<file path="config.mk">
export PLATFORM = asap7
export DESIGN_NAME = prog_loader_flat
export DESIGN_NICKNAME = d
export VERILOG_FILES = /design/src/rtl/prog_loader_if.sv /design/src/rtl/prog_loader.sv /design/src/flat_wrapper.sv
export SDC_FILE = /design/constraint.sdc
export NUM_CORES = 1
export LEC_CHECK = 0
export BUFFER_PORTS_ARGS = -buffer_cell BUFx2_ASAP7_75t_R
export CORE_ASPECT_RATIO = 0.9
export CORE_MARGIN = 1.5
export CORE_UTILIZATION = 50
export CORNER = BC
export CTS_CLUSTER_SIZE = 40
export DETAILED_ROUTE_END_ITERATION = 8
export PLACE_DENSITY_LB_ADDON = 0.05
export SLEW_MARGIN = 20
export SYNTH_ARGS = -nofsm -noshare
export SYNTH_HDL_FRONTEND = slang
export SYNTH_SLANG_ARGS = --single-unit
</file>
<file path="constraint.sdc">
# times in ps, capacitances in fF
create_clock -name clk -period 280 [get_ports clk]
set_input_delay 56 -clock clk [delete_from_list [all_inputs] [get_ports clk]]
set_output_delay 56 -clock clk [all_outputs]
set_load 10 [all_outputs]
</file>
<file path="src/rtl/prog_loader_if.sv">
// prog_loader_if: word-stream handshake carrying the boot image into the loader.
//   in_valid  source has a word on in_data
//   in_data   9-bit stream word (headers, instructions, data bytes in [7:0])
//   in_ready  loader accepts a word this cycle; a transfer is in_valid && in_ready
// Modports: master = stream source, slave = loader.
interface prog_loader_if;
  logic       in_valid;
  logic [8:0] in_data;
  logic       in_ready;

  modport master (output in_valid, output in_data, input in_ready);
  modport slave  (input in_valid, input in_data, output in_ready);
endinterface

</file>
<file path="src/rtl/prog_loader.sv">
// prog_loader: boot-time program/data loader and run supervisor for the 9-bit core.
// Consumes a stream: IM header N, N instruction words, DM header M, M data bytes; writes
// them into the core's instruction/data memories, pulses start for one cycle, then waits
// for done.
// Ports:
//   clk, reset        rising-edge clock, synchronous active-high reset
//   in_if (slave)     valid/ready word stream
//   rearm             returns DONE/ERR to the IM header state
//   im_we/addr/wdata  instruction memory write port (registered, one cycle per word)
//   dm_we/addr/wdata  data memory write port (registered, one cycle per byte)
//   start, done       core launch pulse / completion flag
//   busy, finished, err  status decode of the loader state
//   cycle_count       run length of the core in cycles
// Optional feature: define LOADER_CYCLE_COUNT_EN to build the 16-bit saturating run counter;
// otherwise cycle_count is tied to zero.
module prog_loader #(
  parameter int unsigned IM_SIZE = 256,
  parameter int unsigned DM_SIZE = 64
) (
  input  logic               clk,
  input  logic               reset,
  prog_loader_if.slave       in_if,
  input  logic               rearm,
  output logic               im_we,
  output logic [9:0]         im_addr,
  output logic [8:0]         im_wdata,
  output logic               dm_we,
  output logic [7:0]         dm_addr,
  output logic [7:0]         dm_wdata,
  output logic               start,
  input  logic               done,
  output logic               busy,
  output logic               finished,
  output logic               err,
  output logic [15:0]        cycle_count
);

  typedef enum logic [2:0] {
    StImHdr, StImLoad, StDmHdr, StDmLoad, StLaunch, StRun, StDone, StErr
  } state_e;

  state_e      state_q, state_d;
  logic [9:0]  idx_q, idx_d;    // next write address within the current section
  logic [9:0]  len_q, len_d;    // word count of the current section
  logic        im_we_q, im_we_d;
  logic [9:0]  im_addr_q, im_addr_d;
  logic [8:0]  im_wdata_q, im_wdata_d;
  logic        dm_we_q, dm_we_d;
  logic [7:0]  dm_addr_q, dm_addr_d;
  logic [7:0]  dm_wdata_q, dm_wdata_d;
  logic        start_q, start_d;
  logic        ready;
  logic        xfer;

  // Status decodes are forced to their reset values while reset is high.
  assign ready = ~reset & ((state_q == StImHdr) | (state_q == StImLoad) |
                           (state_q == StDmHdr) | (state_q == StDmLoad));
  assign in_if.in_ready = ready;
  assign xfer = in_if.in_valid & ready;

  assign busy     = reset | ~((state_q == StDone) | (state_q == StErr));
  assign finished = ~reset & (state_q == StDone);
  assign err      = ~reset & (state_q == StErr);

  always_comb begin
    state_d    = state_q;
    idx_d      = idx_q;
    len_d      = len_q;
    im_we_d    = 1'b0;
    im_addr_d  = im_addr_q;
    im_wdata_d = im_wdata_q;
    dm_we_d    = 1'b0;
    dm_addr_d  = dm_addr_q;
    dm_wdata_d = dm_wdata_q;
    unique case (state_q)
      StImHdr: begin
        if (xfer) begin
          idx_d = '0;
          len_d = {1'b0, in_if.in_data};
          // Counts are validated here so addresses can never wrap during the load.
          if (32'(in_if.in_data) > IM_SIZE)  state_d = StErr;
          else if (in_if.in_data == 9'd0)    state_d = StDmHdr;
          else                               state_d = StImLoad;
        end
      end
      StImLoad: begin
        if (xfer) begin
          im_we_d    = 1'b1;
          im_addr_d  = idx_q;
          im_wdata_d = in_if.in_data;
          idx_d      = idx_q + 10'd1;
          if (idx_q + 10'd1 == len_q) state_d = StDmHdr;
        end
      end
      StDmHdr: begin
        if (xfer) begin
          idx_d = '0;
          len_d = {1'b0, in_if.in_data};
          if (32'(in_if.in_data) > DM_SIZE)  state_d = StErr;
          else if (in_if.in_data == 9'd0)    state_d = StLaunch;
          else                               state_d = StDmLoad;
        end
      end
      StDmLoad: begin
        if (xfer) begin
          dm_we_d    = 1'b1;
          dm_addr_d  = idx_q[7:0];
          dm_wdata_d = in_if.in_data[7:0];
          idx_d      = idx_q + 10'd1;
          // The final byte's write lands in the LAUNCH cycle, ahead of the core's first fetch.
          if (idx_q + 10'd1 == len_q) state_d = StLaunch;
        end
      end
      StLaunch: state_d = StRun;      // done seen here is deliberately ignored
      StRun:    if (done) state_d = StDone;
      StDone:   if (rearm) state_d = StImHdr;
      StErr:    if (rearm) state_d = StImHdr;
      default:  state_d = StImHdr;
    endcase
    start_d = (state_d == StLaunch);
  end

  always_ff @(posedge clk) begin
    if (reset) begin
      state_q    <= StImHdr;
      idx_q      <= '0;
      len_q      <= '0;
      im_we_q    <= 1'b0;
      im_addr_q  <= '0;
      im_wdata_q <= '0;
      dm_we_q    <= 1'b0;
      dm_addr_q  <= '0;
      dm_wdata_q <= '0;
      start_q    <= 1'b0;
    end else begin
      state_q    <= state_d;
      idx_q      <= idx_d;
      len_q      <= len_d;
      im_we_q    <= im_we_d;
      im_addr_q  <= im_addr_d;
      im_wdata_q <= im_wdata_d;
      dm_we_q    <= dm_we_d;
      dm_addr_q  <= dm_addr_d;
      dm_wdata_q <= dm_wdata_d;
      start_q    <= start_d;
    end
  end

  assign im_we    = im_we_q;
  assign im_addr  = im_addr_q;
  assign im_wdata = im_wdata_q;
  assign dm_we    = dm_we_q;
  assign dm_addr  = dm_addr_q;
  assign dm_wdata = dm_wdata_q;
  assign start    = start_q;

`ifdef LOADER_CYCLE_COUNT_EN
  logic [15:0] cnt_q, cnt_d;

  // Cleared as LAUNCH is entered, counts every RUN cycle (including the one that sees done),
  // saturates, and holds its value through DONE.
  always_comb begin
    cnt_d = cnt_q;
    if (state_d == StLaunch)                          cnt_d = '0;
    else if ((state_q == StRun) && (cnt_q != 16'hFFFF)) cnt_d = cnt_q + 16'd1;
  end

  always_ff @(posedge clk) begin
    if (reset) cnt_q <= '0;
    else       cnt_q <= cnt_d;
  end

  assign cycle_count = cnt_q;
`else
  assign cycle_count = '0;
`endif

endmodule

</file>
<file path="src/flat_wrapper.sv">
// flat-port wrapper written by rule: the top's interface ports become plain ports
module prog_loader_flat 
#(
  parameter int unsigned IM_SIZE = 256,
  parameter int unsigned DM_SIZE = 64
)
  (clk, reset, rearm, im_we, im_addr, im_wdata, dm_we, dm_addr, dm_wdata, start, done, busy, finished, err, cycle_count, in_if_in_valid, in_if_in_data, in_if_in_ready);
  prog_loader_if in_if_i ();
  input  logic clk;
  input  logic reset;
  input  logic rearm;
  output logic im_we;
  output logic [9:0] im_addr;
  output logic [8:0] im_wdata;
  output logic dm_we;
  output logic [7:0] dm_addr;
  output logic [7:0] dm_wdata;
  output logic start;
  input  logic done;
  output logic busy;
  output logic finished;
  output logic err;
  output logic [15:0] cycle_count;
  input wire logic [$bits(in_if_i.in_valid)-1:0] in_if_in_valid;
  input wire logic [$bits(in_if_i.in_data)-1:0] in_if_in_data;
  output wire logic [$bits(in_if_i.in_ready)-1:0] in_if_in_ready;
  assign in_if_i.in_valid = in_if_in_valid;
  assign in_if_i.in_data = in_if_in_data;
  assign in_if_in_ready = in_if_i.in_ready;
  prog_loader #(.IM_SIZE(IM_SIZE), .DM_SIZE(DM_SIZE)) u_core (.clk(clk), .reset(reset), .in_if(in_if_i), .rearm(rearm), .im_we(im_we), .im_addr(im_addr), .im_wdata(im_wdata), .dm_we(dm_we), .dm_addr(dm_addr), .dm_wdata(dm_wdata), .start(start), .done(done), .busy(busy), .finished(finished), .err(err), .cycle_count(cycle_count));
endmodule
</file>
==> results.md, run 1 <==
* Top layer in use: M5
* Global-route wire length before repair at 1.68 mm
* Cell mode on critical path: AND5x1
* Synth top area share at 34.6%
* TritonCTS buffer count at 9
* Core area at 97.2 sq um
* Critical-path maximum fanout at 13
* Area leader, netlist: DFFHQNx1
* Crit-path slowest cell: OR5x1
* Synth Instances at 422
* Clock share of power at 35.3%
* Post-synthesis sequential area ratio at 34.6%
* Final Max Slew Viols at 0
* Die height at 12.5 um
* Overall power at 0.000802 W
* Sequential share of power at 44.0%
* Top delay family on crit path: simple AND/OR/NAND/NOR gates
* Cell Rows at 34
* Min-Delay Path Class: in -> reg
* Sw Pwr at 0.000238 W
* Leakage at 39.8 nW
* Post-route setup slack at about 28 ps
* Deepest clock path buffer count at 2
* Startpoint types: flop
* CTS tree: done
* Worst Skew at 3.85 ps
* P_int at 0.000564 W
* Setup CP Type: reg -> reg
* Diode count at 0
* Clock-pin slew on the worst setup and hold paths at 23 ps
* Crit path required time at 316 ps
* Dpl hpwl at 794 um
* Grt ovf at 0
* Synth Register Bits at 60
* Detailed-route via count at 3714
* Setup TNS at 0 ps
* Crit-path cells: OR5x1, OR3x1, XNOR2x2, AND5x1, AND5x1, NOR2x1, AOI21x1
* M2 WL at 454 um
* Largest net degree at the start of global routing at 54
* DP Cell Count at 530
* Commonest non-fill, non-tap cells in the layout: BUFx2, INVx1, DFFHQNx1, OA211x2, NAND2x1
* Yosys cell types at 38
* Top post-synthesis cells by area: DFFHQNx1, OA211x2, BUFx2
* RSZ-0062 raised after global routing: false
* YS warnings at 1
* Comb pwr share at 20.7%
* M3 WL at 478 um
* RePlAce Congestion at 0.569
* Most used DFF post-synth: DFFHQNx1
* PwrDens at 14100 nW/um^2
* DRC viols at 0
* Pre-CTS WS at roughly 26 ps
* Async SR Flop Fraction at 0%
* Endpoints failing setup at 0
* Vias per inst at 6.80
* # fillers at around 560
* Die width at 13.6 um
* Final Critical Period at 252 ps
* CTS Root Cell: BUFx2
* Setup crit end kind: flop
* Die ar. at 170 sq um
* Clock latency on the worst-skew pair at about 45 ps
* Cell Area, Synth at 50.5 sq um
* Worst slew pin tran at 103 ps
* Num Clock Sinks at 60
* Achievable Freq at around 4000 MHz
* Starting Density at roughly 52%
* Routed WL at between 1 and 1.5 mm
* DRT iter0 DRCs at 93
* Area of the multi-input gates at between 20 and 30 sq um
* Global Route Usage Sum at 7.72%
* Num ports at 72
* DRT antenna net count at 0
* Setup bufs post-CTS at 0
* Buf+Inv Stages, Crit Path at 0
* Worst VDD drop at roughly 6.4 mV
* Register area at 17.5 sq um
* Rel. slew slack at between 60% and 70%
* Finished Layout Cells at 546
* Critical Path AT at 288 ps
* Layout area overhead at 12.9%
* Initial DRT Pass Iterations at 3
* Hold Vio Cnt, Final at 0
* Status: complete, no violations
* Most common cell after layout, fill and taps aside: BUFx2
* Tcrit/Tclk final at 90.1%
* PostCTS Resize Cnt at 0
* Cts-stage hold buffer count at 0
* Htree depth at 3
* Final #Nets at 487
* Max Cap Viol at 0
* IO Port Bufs at 55
* Layout cell share with drive strength beyond 1 at a little over two fifths
* WL/cell at a little under 2 um
* Mapped Avg Cell Area at about 0.12 sq um
* Critical path's largest stage delay at 63 ps
* Wire length on M4 at 90 um
* Vias in the first global route at 3383
* Sw Share at 29.7%
## layout make-up
class                   count  share of cell area (%)
well taps                  68                    3.48
flip-flops and latches     60                    30.7
multi-input cells         251                    46.6
inverters                  64                    4.93
clock buffers              15                    3.27
tie cells                  16                    1.23
clock inverters             1                   0.128
repair buffers             71                    9.69
## synthesized netlist by cell type, drive strengths merged, types with 3 or more instances
master   n
DFFHQN  60
OR2     25
OR3     16
OA21    12
BUF     46
NAND3    3
OA211   48
AND3    12
XOR2     3
AND5     3
OAI21    5
AO22     4
AND4     3
NOR2    15
NAND2   33
INV     64
AOI21    7
OR4      3
OR5      7
AO21    19
AND2    12
XNOR2   10
## worst paths after layout
path,from,endpoint,slack (ps),cells past startpoint
worst max-delay path,u_core.idx_q[4],u_core.state_q[1],28,7
worst min-delay path,rearm,u_core.state_q[2],17,2
worst max register to register,u_core.idx_q[4],u_core.state_q[1],28,7
worst min register to register,u_core.im_addr[7],u_core.im_addr[7],52,2
## routing by layer
| layer | up-vias | track usage, % |
|---|---|---|
| M1 | 1489 | - |
| M2 | 1978 | 17.9 |
| M3 | 205 | 14.7 |
| M4 | 42 | 3.23 |
| M5 | 0 | 1.79 |
| M6 | 0 | 0 |
| M7 | - | 0 |
## kinds of logic (layout without fill, tap and decap cells)
| group | after synthesis | count (layout) | synth area share, % |
|---|---|---|---|
| buffers and inverters | 110 | 151 | 12.7 |
| xor gates and xnor gates | 13 | 13 | 4.13 |
| and+or+nand+nor | 133 | 133 | 24.8 |
| AOI/OAI and AO/OA | 104 | 104 | 23.4 |
| DFF | 60 | 60 | 34.6 |
| other | 1 | 16 | 0.0866 |
| adders and majority gates | 1 | 1 | 0.260 |
## stage by stage
| stage | instance area, sq um | util, % | hold slack [ps] |
|---|---|---|---|
| 4_1_cts | 57.1 | 58.7 | 15.6 |
| 3_5_place_dp | 55.1 | 56.7 | 51.2 |
| 3_3_place_gp | 55.1 | 56.7 | 51.3 |
| 5_1_grt | 57.1 | 58.7 | 13.9 |
| 6_report | 57.1 | 58.7 | 17.3 |
| 2_1_floorplan | 51.2 | - | 52.0 |
## sequential cells by signal, summed over array words and instances (netlist names)
| signal | cells |
|---|---|
| u_core.idx_q | 10 |
| u_core.state_q | 3 |
| u_core.im_addr | 10 |
| u_core.start | 1 |
| u_core.dm_addr | 8 |
| u_core.len_q | 9 |
| u_core.im_we | 1 |
| u_core.dm_we | 1 |
| u_core.dm_wdata | 8 |
| u_core.im_wdata | 9 |
## power by group through the flow
stage / logic, W / clock network (W) / registers [W]
after floorplan: 0.000148 / 0 / 0.000363
after global placement: 0.000165 / 0 / 0.000366
after detailed placement: 0.000166 / 0 / 0.000366
after CTS: 0.000166 / 0.000286 / 0.000353
after global routing: 0.000173 / 0.000297 / 0.000354
final: 0.000166 / 0.000283 / 0.000353
Note: power is estimated with default switching activity, not from simulation.
==> run 2, diff against run 1 <==
- CORE_UTILIZATION: 50 -> 54
==> results.md, run 2 (synthesis gave the netlist of run 1 again) <==
* Num ports at ~70
* Vias per inst at 6.93
* DRC viols at 0
* Layout cell share with drive strength beyond 1 at 43.0%
* DRT antenna net count at 0
* Clock latency on the worst-skew pair at 46 ps
* PwrDens at 13700 nW/um^2
* IO Port Bufs at 55
* Min-Delay Path Class: in -> reg
* Setup CP Type: reg -> reg
* Htree depth at 3
* Startpoint types: flop
* TritonCTS buffer count at 9
* Cell Rows at 33
* Global Route Usage Sum at just over 8%
* Hold path start: rearm
* Die height at 12.2 um
* Achievable Freq at roughly 4000 MHz
* Finished Layout Cells at around 550
* Leakage at roughly 40 nW
* Hold Vio Cnt, Final at 0
* Final #Nets at 490
* R2R setup slack at 24 ps
* Detailed-route via count at 3790
* DP Cell Count at 531
* Status: complete, no violations
* Commonest non-fill, non-tap cells in the layout: BUFx2, INVx1, DFFHQNx1, OA211x2, NAND2x1
* Worst VDD drop at between 4 and 5 mV
* RSZ-0062 raised after global routing: false
* RePlAce Congestion at 0.569
* Routed WL at 1.08 mm
* DRT iter0 DRCs at 136
* WL/cell at 1.97 um
* Cts-stage hold buffer count at 0
* Setup bufs post-CTS at 0
* Layout area overhead at 12.8%
* Initial DRT Pass Iterations at 4
* DP Area at 55.3 sq um
* Core area at 90.5 sq um
* Grt ovf at 0
* Diode count at 0
* FF-to-FF Start: u_core.idx_q[3]
* Num Clock Sinks at 60
* Rel. slew slack at around two thirds
* Critical Path Source: u_core.idx_q[3]
* Endpoints failing setup at 0
* Critical-path maximum fanout at 13
* Reg2reg end: u_core.state_q[1]
* Largest net degree at the start of global routing at 54
* CTS Root Cell: BUFx2
* Die width at roughly 13 um
* Starting Density at between 50% and 60%
* Final Max Slew Viols at 0
* Finished Core Util at approximately 63%
* Final Critical Period at 256 ps
* Die ar. at 161 sq um
* PostCTS Resize Cnt at 0
* Global-route wire length before repair at 1.72 mm
* Most common cell after layout, fill and taps aside: BUFx2
* Clock-pin slew on the worst setup and hold paths at about 25 ps
* Dpl hpwl at 797 um
* Worst Hold Path EP: u_core.state_q[2]
* Crit path required time at about 320 ps
* Deepest clock path buffer count at 2
* Critical Path AT at 292 ps
* Vias in the first global route at 3486
* Setup crit end kind: flop
* CTS tree: done
* Hold path cells at 2
* Tcrit/Tclk final at 91.4%
* Max Cap Viol at 0
* Worst slew pin tran at between 100 and 150 ps
* Final instance area at around 57 sq um
* Worst Skew at 3.68 ps
* Setup TNS at 0 ps
* R2R depth at 7
run 2: critical path, cell delays in order (launching register included):
cell and delay [ps]:
DFFHQNx1 41, OR5x1 61, OR3x1 33, XNOR2x2 23, AND5x1 34, AND5x1 32
NOR2x1 10, AOI21x1 9
run 2: power by group:
part           switching (W)  internal (W)  total [W]
Clock               0.000131      0.000131   0.000262
Combinational       0.000105     0.0000628   0.000168
Sequential         0.0000118      0.000341   0.000353
Total               0.000248      0.000535   0.000784
run 2: layer usage:
metal	GRT usage, %	wire length, um
M5	2.81	45
M4	3.14	105
M7	0	0
M3	15.1	487
M2	18.9	439
M6	0	0
run 2: worst max path at each step:
stage,endpoint,slack (ps),depth (start not counted)
4_1_cts,u_core.state_q[1],26,7
2_1_floorplan,u_core.dm_addr[4],29,9
5_1_grt,u_core.state_q[1],20,7
3_3_place_gp,u_core.start,26,8
3_5_place_dp,u_core.start,24,8
6_report,u_core.state_q[1],24,7
run 2: final cells by class:
cell class	instances	area, sq um
Tie cell	16	0.700
Sequential cell	60	17.5
Tap cell	66	1.92
Fill cell	534	33.4
Clock inverter	4	0.321
Inverter	64	2.81
Timing Repair Buffer	74	5.73
Multi-Input combinational cell	251	26.6
Clock buffer	12	1.44
run 2: per-stage QoR:
stage | hold slack [ps] | setup slack [ps] | power (W)
finish | 15.8 | 24.1 | 0.000784
global route | 11.9 | 19.7 | 0.000806
CTS | 14.3 | 26.4 | 0.000787
detailed placement | 51.3 | 23.9 | 0.000534
global placement | 51.2 | 25.7 | 0.000534
floorplan | 52.0 | 29.2 | 0.000511
==> run 3, diff against run 2 <==
- ABC_AREA: default -> 1
- GPL_TIMING_DRIVEN: default -> 1
- SETUP_SLACK_MARGIN: default -> 10.0
==> results.md, run 3 <==
* # fillers at 508
* Global Route Usage Sum at 7.83%
* Top delay family on crit path: simple AND/OR/NAND/NOR gates
* P_int at between 0.0006 and 0.0007 W
* Adder-cell share of the synthesized area at 0%
* M3 WL at roughly 490 um
* Final Max Slew Viols at 0
* Starting Density at 56.0%
* Vias in the first global route at between 3000 and 4000
* Htree depth at 3
* Clock share of power at 39.7%
* Post-synthesis compound-gate area fraction at 27.1%
* Setup crit end kind: flop
* RePlAce Congestion at 0.553
* Leakage at around 40 nW
* Core area at 90.9 sq um
* Top-count cell post-synth: OA21x2
* Diode count at 0
* Simple-gate portion of the synthesized area at 24.1%
* Max Cap Viol at 0
* Post-synthesis xor/xnor area fraction at 2.52%
* Top post-synthesis cells by area: DFFHQNx1, OA21x2, INVx1
* Status: complete, no violations
* Hold path cells at 2
* Setup CP Type: reg -> reg
* Sw Pwr at 0.000301 W
* Area leader, netlist: DFFHQNx1
* M2 WL at roughly 420 um
* Startpoint types: flop
* Largest family of logic cells by synthesized area: compound AO/OA/AOI/OAI gates
* Crit-path cells: NOR2x1, NAND3x1, NOR2x2, XOR2x2, NOR2x1, NAND2x1, NOR2x1, AOI21x1, NAND2x1, NAND2x1, AND2x2
* Worst Hold Path EP: u_core.state_q[2]
* Mapped Avg Cell Area at 0.119 sq um
* Clock latency on the worst-skew pair at 47 ps
* TritonCTS buffer count at 9
* Final Critical Period at 255 ps
* Cell Area, Synth at roughly 51 sq um
* CTS Root Cell: BUFx2
* Critical path's largest stage delay at 54 ps
* Endpoints failing setup at 0
* Detailed-route via count at 3571
* Synth Register Bits at 60
* Cts-stage hold buffer count at 0
* Async SR Flop Fraction at 0%
* CTS tree: done
* Initial DRT Pass Iterations at 4
* Setup bufs post-CTS at 0
* Yosys cell types at 28
* Comb pwr share at between 20 and 25%
* Commonest cells in the netlist: OA21x2, INVx1, DFFHQNx1
* Critical-path maximum fanout at 5
* Rel. slew slack at 65.9%
* Synth top area share at between 30% and 40%
* Grt ovf at 0
* Largest net degree at the start of global routing at 57
* R2R setup slack at 25 ps
* Final instance area at around 58 sq um
* Buf+Inv Stages, Crit Path at 0
* Final #Nets at 496
* Vias per inst at 6.46
* Post-synthesis sequential area ratio at 34.3%
* YS warnings at 1
* Critical Path AT at 294 ps
* RSZ-0062 raised after global routing: false
* Sw Share at 30.7%
* Cell Rows at 33
* Hold Vio Cnt, Final at 0
* Worst Skew at 3.54 ps
* PwrDens at 16800 nW/um^2
* Register area at 17.5 sq um
* Die ar. at between 150 and 200 sq um
* Area of the multi-input gates at about 27 sq um
* Global-route wire length before repair at roughly 1.6 mm
* Crit-path slowest cell: DFFHQNx1
* Die width at roughly 13 um
* Num Clock Sinks at 60
* WL/cell at 1.86 um
* Die height at 12.2 um
* Reg2reg end: u_core.state_q[1]
* DRT iter0 DRCs at 51
* R2R depth at 11
* Layout area overhead at 14.6%
* Dpl hpwl at 770 um
* Min-Delay Path Class: in -> reg
* Hold path start: reset
* FF-to-FF Start: u_core.idx_q[2]
* DRT antenna net count at 0
* Setup TNS at 0 ps
* Worst slew pin tran at roughly 110 ps
* Commonest non-fill, non-tap cells in the layout: OA21x2, INVx1, BUFx2, DFFHQNx1, NAND2x1
* Routed WL at approximately 1 mm
* Synth Instances at 428
* Achievable Freq at 3930 MHz
* DRC viols at 0
* Most common cell after layout, fill and taps aside: OA21x2
* Hold slack at roughly 18 ps
* Layout cell share with drive strength beyond 1 at 41.1%
* DP Area at 55.6 sq um
* IO Port Bufs at 55
* Worst VDD drop at 7.83 mV
* PostCTS Resize Cnt at 0
* Sequential share of power at 37.7%
* Clock-pin slew on the worst setup and hold paths at 26 ps
* Tcrit/Tclk final at 91.0%
* Num ports at 72
* Wire length on M4 at 101 um
* Most used DFF post-synth: DFFHQNx1
* Deepest clock path buffer count at 2
* Crit path required time at 319 ps
==> run 3: changes by cell type after synthesis, sizes merged, moves of 6 or more <==
cell   before  now
OR2        25    0
AO21       19    5
OA21       12   84
BUF        46   35
NAND3       3   13
NOR2       15   37
XNOR2      10    1
OA211      48    3
OR3        16    3
NAND2      33   39
AND3       12    5
INV        64   76
OR5         7    0
OAI21       5   17
==> run 3: per-stage QoR <==
stage                     setup slack, ps  instances  power [W]  utilization, %
after global routing                 15.9        553    0.00100            64.2
after floorplan                      37.9        443   0.000581               -
after detailed placement             26.4        537   0.000605            61.2
after CTS                            26.0        553   0.000985            64.2
final                                25.3        553   0.000981            64.2
after global placement               28.8        537   0.000604            61.2
==> run 3: worst max path at each step <==
stage,startpoint,end,slack (ps),cells past startpoint
final,u_core.idx_q[2],u_core.state_q[1],25,11
after global routing,u_core.idx_q[2],u_core.state_q[1],16,11
after floorplan,u_core.idx_q[2],u_core.state_q[1],38,11
after detailed placement,u_core.idx_q[2],u_core.state_q[1],26,11
after CTS,u_core.idx_q[2],u_core.state_q[1],26,11
after global placement,u_core.idx_q[2],u_core.state_q[1],29,11
==> run 3: routing by layer <==
| layer | GRT usage, % | share of wire (%) | vias up |
|---|---|---|---|
| M4 | 3.72 | 9.8 | 43 |
| M1 | - | - | 1445 |
| M5 | 1.74 | 2.5 | 0 |
| M7 | 0 | 0 | - |
| M2 | 17.6 | 40 | 1886 |
| M3 | 15.1 | 47 | 197 |
| M6 | 0 | 0 | 0 |
==> run 3: kinds of logic after synthesis <==
family / after synthesis
AO/OA/AOI/OAI: 129
AND/OR/NAND/NOR: 119
buffers and inverters: 111
flip-flops: 60
XOR/XNOR: 8
other: 1
==> run 3: layout make-up <==
type,instances,share of cell area [%]
well taps,66,3.30
inverters,76,5.79
multi-input cells,256,46.9
tie cells,16,1.20
repair buffers,63,8.17
flip-flops and latches,60,30.0
clock buffers,14,4.32
clock inverters,2,0.400
==> run 3: power by group through the flow <==
stage	Sequential, W	Clock [W]	Combinational (W)
after floorplan	0.000376	0	0.000206
after global placement	0.000383	0	0.000222
after detailed placement	0.000383	0	0.000222
after CTS	0.000370	0.000393	0.000223
after global routing	0.000371	0.000401	0.000231
final	0.000370	0.000390	0.000222
